$ cat src/rtl/isa_pkg.sv
// rtl/isa_pkg.sv - shared ISA constants and fetch state encoding
//
// Holds the instruction width, the NOP and HALT words, the jump-select
// encodings used by the decoder and fetch unit, and the fetch FSM states.
package isa_pkg;

  localparam int INSTR_W = 18;

  // Instructions are numbered [0:INSTR_W-1], so bit 0 is the MSB.
  // NOP has bits [0:1] = 11 and decodes to all-zero controls.
  localparam logic [0:INSTR_W-1] NOP  = 18'h30000;
  localparam logic [0:INSTR_W-1] HALT = 18'h3FFFF;

  // Jump-select field; flags are ordered {carry, zero, neg}.
  localparam logic [2:0] JSEL_NEVER  = 3'b000;
  localparam logic [2:0] JSEL_ALWAYS = 3'b001;
  localparam logic [2:0] JSEL_C      = 3'b010;
  localparam logic [2:0] JSEL_NC     = 3'b011;
  localparam logic [2:0] JSEL_Z      = 3'b100;
  localparam logic [2:0] JSEL_NZ     = 3'b101;
  localparam logic [2:0] JSEL_N      = 3'b110;
  localparam logic [2:0] JSEL_NN     = 3'b111;

  typedef enum logic [1:0] {
    FILL   = 2'd0,
    RUN    = 2'd1,
    HALTED = 2'd2
  } fetch_state_t;

endpackage

$ cat src/rtl/jump_cond.sv
// rtl/jump_cond.sv - jump condition evaluator
//
// Ports:
//   i_jSel   in  3  jump-select field
//   i_flags  in  3  {carry, zero, neg}
//   o_taken  out 1  condition selected by i_jSel is true
module jump_cond
  import isa_pkg::*;
(
  input  logic [2:0] i_jSel,
  input  logic [2:0] i_flags,
  output logic       o_taken
);

  logic carry, zero, neg;

  assign carry = i_flags[2];
  assign zero  = i_flags[1];
  assign neg   = i_flags[0];

  always_comb begin
    o_taken = 1'b0;
    case (i_jSel)
      JSEL_NEVER:  o_taken = 1'b0;
      JSEL_ALWAYS: o_taken = 1'b1;
      JSEL_C:      o_taken = carry;
      JSEL_NC:     o_taken = !carry;
      JSEL_Z:      o_taken = zero;
      JSEL_NZ:     o_taken = !zero;
      JSEL_N:      o_taken = neg;
      JSEL_NN:     o_taken = !neg;
      default:     o_taken = 1'b0;
    endcase
  end

endmodule

$ cat src/rtl/instr_fetch.sv
// rtl/instr_fetch.sv - instruction fetch sequencer feeding the control unit
//
// Ports:
//   i_clk          in  1        clock, rising edge
//   i_rst          in  1        asynchronous active-high reset
//   o_imemAddr     out ADDR_W   program-memory read address (current PC)
//   i_imemData     in  [0:17]   read data for the previous cycle's address
//   i_stall        in  1        freeze all fetch state this cycle
//   i_jSel         in  3        jump condition of o_instruction (from decoder)
//   i_jOff         in  6        signed PC-relative offset (from decoder)
//   i_flags        in  3        {carry, zero, neg} from the datapath
//   o_instruction  out [0:17]   instruction presented to the decoder
//   o_instrValid   out 1        o_instruction is a real fetched word
//   o_instrPc      out ADDR_W   address of o_instruction
//   o_halted       out 1        fetch stopped on HALT
module instr_fetch
  import isa_pkg::*;
#(
  parameter int ADDR_W = 10
) (
  input  logic               i_clk,
  input  logic               i_rst,
  output logic [ADDR_W-1:0]  o_imemAddr,
  input  logic [0:INSTR_W-1] i_imemData,
  input  logic               i_stall,
  input  logic [2:0]         i_jSel,
  input  logic [5:0]         i_jOff,
  input  logic [2:0]         i_flags,
  output logic [0:INSTR_W-1] o_instruction,
  output logic               o_instrValid,
  output logic [ADDR_W-1:0]  o_instrPc,
  output logic               o_halted
);

  fetch_state_t       state, state_n;
  logic [ADDR_W-1:0]  pc, pc_n;
  logic [0:INSTR_W-1] instr, instr_n;
  logic               valid, valid_n;
  logic [ADDR_W-1:0]  ipc, ipc_n;
  logic               halted, halted_n;

  logic               cond_true;
  logic [ADDR_W-1:0]  target;

  jump_cond u_jump_cond (
    .i_jSel  (i_jSel),
    .i_flags (i_flags),
    .o_taken (cond_true)
  );

  // Sign-extend the 6-bit offset wide, add, then wrap to the PC width.
  // This also covers address widths narrower than the offset field.
  assign target = ADDR_W'(32'(ipc) + {{26{i_jOff[5]}}, i_jOff});

  always_comb begin
    state_n  = state;
    pc_n     = pc;
    instr_n  = instr;
    valid_n  = valid;
    ipc_n    = ipc;
    halted_n = halted;
    if (!i_stall) begin
      case (state)
        FILL: begin
          // Memory output is stale or wrong-path here; start the new stream.
          pc_n    = pc + ADDR_W'(1);
          instr_n = NOP;
          valid_n = 1'b0;
          state_n = RUN;
        end
        RUN: begin
          // Only a real instruction may redirect; a bubble's decode is ignored.
          if (valid && cond_true) begin
            pc_n    = target;
            instr_n = NOP;
            valid_n = 1'b0;
            state_n = FILL;
          end else if (i_imemData == HALT) begin
            instr_n  = NOP;
            valid_n  = 1'b0;
            halted_n = 1'b1;
            state_n  = HALTED;
          end else begin
            instr_n = i_imemData;
            ipc_n   = pc - ADDR_W'(1);
            valid_n = 1'b1;
            pc_n    = pc + ADDR_W'(1);
          end
        end
        HALTED: begin
          // Sticky until reset.
        end
        default: begin
          state_n = FILL;
        end
      endcase
    end
  end

  always_ff @(posedge i_clk or posedge i_rst) begin
    if (i_rst) begin
      state  <= FILL;
      pc     <= '0;
      instr  <= NOP;
      valid  <= 1'b0;
      ipc    <= '0;
      halted <= 1'b0;
    end else begin
      state  <= state_n;
      pc     <= pc_n;
      instr  <= instr_n;
      valid  <= valid_n;
      ipc    <= ipc_n;
      halted <= halted_n;
    end
  end

  assign o_imemAddr    = pc;
  assign o_instruction = instr;
  assign o_instrValid  = valid;
  assign o_instrPc     = ipc;
  assign o_halted      = halted;

endmodule
$ cat config.mk
export PLATFORM = asap7
export DESIGN_NAME = instr_fetch
export DESIGN_NICKNAME = d
export VERILOG_FILES = /design/src/rtl/isa_pkg.sv /design/src/rtl/jump_cond.sv /design/src/rtl/instr_fetch.sv
export SDC_FILE = /design/constraint.sdc
export NUM_CORES = 1
export LEC_CHECK = 0
export ABC_AREA = 1
export BUFFER_PORTS_ARGS = -buffer_cell BUFx2_ASAP7_75t_R
export CAP_MARGIN = 0
export CORE_MARGIN = 2
export CORE_UTILIZATION = 45
export CORNER = TC
export CTS_BUF_LIST = BUFx8_ASAP7_75t_R
export DETAILED_ROUTE_END_ITERATION = 16
export PLACE_DENSITY = 0.72
export REMOVE_ABC_BUFFERS = 1
export SETUP_SLACK_MARGIN = 30.0
export SKIP_LAST_GASP = 1
export SYNTH_ARGS = -nofsm -noshare
export SYNTH_HDL_FRONTEND = slang
export SYNTH_SLANG_ARGS = --single-unit
export TNS_END_PERCENT = 100
$ cat constraint.sdc
# times in ps, capacitances in fF
create_clock -name i_clk -period 280 [get_ports i_clk]
set_input_delay 84 -clock i_clk [delete_from_list [all_inputs] [get_ports i_clk]]
set_output_delay 84 -clock i_clk [all_outputs]
set_load 0.5 [all_outputs]
==> impl_metrics.ini <==
[floorplan]
ios = 73
die-area_sq_um = 202
chipWidth_microns = 14.2
fp.coreArea_sq_um = 101
die_h_microns = 14.2
start_util_pct = 46.3
rows = 37

[sta]
finalSetupViolCount = 0
max_freq_ghz = 3.70
min_period_ps = 270
finalHoldViolCount = 0
worst-slew-pin-transition_ps = 108
slew_headroom_pct = 66.2
drv_slew = 0
grt_setup_unrepaired = yes
period_share_pct = 96.4
fin_setup_tns_ps = 0
fin_worst_skew_ps = 2.75

[critical_path]
worst-path-buf-inv = 4
crit_chain = BUFx3, BUFx6f, INVx3, BUFx3
arrival_ps = 186
cp_num_cells = 4
reg2regPathDepth = 10
worst_setup_path_start_kind = register
worst_setup_path_end_kind = output pin
worstSetupPathType = register to output pin
worstPathMaxFanout = 3
critPathTopFamily = buffers and inverters
cp_data_required_time_ps = 196
path_common_cell = BUFx3
slowest_delay_ps = 65
cpMaxStageDelayCell = DFFASRHQNx1

[clock_network]
clk_latency_ps = 49
cts_root_buf = BUFx8
clk_pin_slew_ps = 18
cts_tree = done
clock_sinks = 42
cts_buffers = 5
clock_path_buffers = 2
htree_levels = 2

[detailed_routing]
drtPass1Iterations = 4
vias = 3762
wl_microns = 1080
ant_nets = 0
wl_per_cell_microns = 1.66
drc = 0
drt_iter0_markers = 77
routed_via_density = 5.77

[run_status]
outcome = finished clean

[yosys]
avgSynthCellArea_sq_um = 0.130
synth.distinct_cells = 30
synth-seq-area-share_pct = 33.9
synth-seq-cells = 42
syn_area_sq_um = 46.9
yosys_warnings = 1
synthCells = 362

[worst_hold_path]
hold_class = input port to register
worstHoldPathCells = 2

[power]
p_leak_nw = 55.3
finalPower_mw = 1.39
p_per_area_mw_per_mm2 = 20200
ir_drop_mv = 7.22

[finish]
final_cell_mix = 93 x BUFx3, 56 x BUFx2, 52 x NOR2x1, 42 x DFFASRHQNx1, 42 x TIEHIx1
fillers = 504
insertedDiodeCount = 0
fin_nets = 611
drive_gt1_share_pct = 48.6
layout_commonest_cell = BUFx3
syn_to_final_growth_pct = 46.0

[global_routing]
grt_pass1_vias = 3691
grt_start_max_net_pins = 24
grt_pass1_wl_microns = 1730
grt_use_total_pct = 6.59
grt_overflow = 0

[placement]
routabilityCongestion = 0.581
dpl.hpwl_microns = 838
io_buffers = 72

[run]
maxCapViolations = 0
==> worst reg2reg max path, stage delays in order, from the launching register on <==
cell         delay [ps]
DFFASRHQNx1          63
BUFx3                29
NOR2x2               15
NAND3x1              23
NOR2x1               24
NAND3x1              26
BUFx3                25
NAND2x1              10
NOR2x1               14
NOR2x1               12
AOI21x1              12
==> synth_stat cells <==
master | count | area (sq um)
AND2x2 | 3 | 0.262
AND2x4 | 1 | 0.146
AND3x1 | 2 | 0.175
AND4x1 | 4 | 0.408
AO21x1 | 22 | 1.92
AO21x2 | 10 | 1.02
AOI21x1 | 19 | 2.22
BUFx12f | 3 | 0.787
BUFx2 | 6 | 0.437
BUFx3 | 2 | 0.175
DFFASRHQNx1 | 42 | 15.9
FAx1 | 1 | 0.204
INVx1 | 53 | 2.32
INVx2 | 10 | 0.583
INVx5 | 1 | 0.102
NAND2x1 | 36 | 3.15
NAND2x2 | 3 | 0.437
NAND3x1 | 8 | 1.28
NOR2x1 | 57 | 4.99
NOR2x2 | 2 | 0.292
NOR3x1 | 3 | 0.481
OA21x2 | 5 | 0.510
OA22x2 | 1 | 0.146
OAI21x1 | 34 | 3.97
OR2x2 | 1 | 0.0875
OR3x1 | 3 | 0.262
OR4x1 | 1 | 0.102
TIEHIx1 | 1 | 0.0437
XNOR2x2 | 7 | 1.12
XOR2x2 | 21 | 3.37
==> area by class of cell <==
class | instances | area, sq um | area share (%)
multi-input cells | 244 | 27.7 | 40.5
flip-flops and latches | 42 | 15.9 | 23.2
repair inverters | 2 | 0.131 | 0.192
well taps | 74 | 2.16 | 3.15
repair buffers | 176 | 16.3 | 23.8
clock inverters | 3 | 0.248 | 0.362
inverters | 64 | 3.28 | 4.79
tie cells | 42 | 1.84 | 2.68
clock buffers | 5 | 0.875 | 1.28
==> layer usage <==
metal / GRT usage (%) / wire length, microns / vias to the layer above
M1: - / - / 1511
M2: 12.5 / 365 / 2004
M3: 14.4 / 551 / 202
M4: 3.38 / 120 / 45
M5: 1.61 / 47 / 0
M6: 0 / 0 / 0
M7: 0 / 0 / -
==> power by group <==
group | leakage [nW] | switching [mW] | internal (mW)
clock network | 1.48 | 0.0657 | 0.0658
logic | 46.7 | 0.449 | 0.503
registers | 7.05 | 0.0522 | 0.250
==> stage by stage <==
stage          setup slack [ps]  utilization [%]  cell area [sq um]  hold WS [ps]  cells
3_3_place_gp              -41.4             59.2               60.0          56.2    594
3_5_place_dp              -44.8             59.2               60.0          56.1    594
4_1_cts                    6.86             65.3               66.2          53.5    635
6_report                   10.1             67.5               68.5          52.9    652
5_1_grt                  -0.582             67.5               68.5          50.8    652
2_1_floorplan             -73.0                -               47.3          53.9    392
==> path summary, 6_finish.rpt <==
path / startpoint / to / slack [ps]
setup / recovery: o_imemAddr[1]$_DFFE_PP0P_ / o_imemAddr[1] / 10
setup reg to reg: o_imemAddr[1]$_DFFE_PP0P_ / o_imemAddr[6]$_DFFE_PP0P_ / 10
max in group asynchronous: i_rst / o_instruction[2]$_DFFE_PP0P_ / 147
hold / removal: i_imemData[3] / o_instruction[3]$_DFFE_PP0P_ / 53
min in group asynchronous: i_rst / o_imemAddr[0]$_DFFE_PP0P_ / 58
hold reg to reg: o_halted$_DFFE_PP0P_ / o_halted$_DFFE_PP0P_ / 56
==> cells by family after synthesis <==
logic type,synth area share (%)
AO/OA/AOI/OAI,20.9
XOR/XNOR,9.57
adder cells (fa/ha/maj),0.435
buffers and inverters,9.38
flip-flops,33.9
other,0.0932
AND/OR/NAND/NOR,25.7
==> sequential cells by signal, indices dropped and copies added (netlist names) <==
register       cells
o_halted           1
o_instruction     18
o_imemAddr        10
o_instrPc         10
o_instrValid       1
state              2
==> repair_timing <==
item	CTS	global route
hold buffers	0	0
endpoints found under the hold margin	0	0
pin swaps	38	18
gates cloned	4	0
endpoints found under the setup margin	56	54
gates resized for setup	63	13
setup buffers	29	17
(Power assumes the default switching activity.)
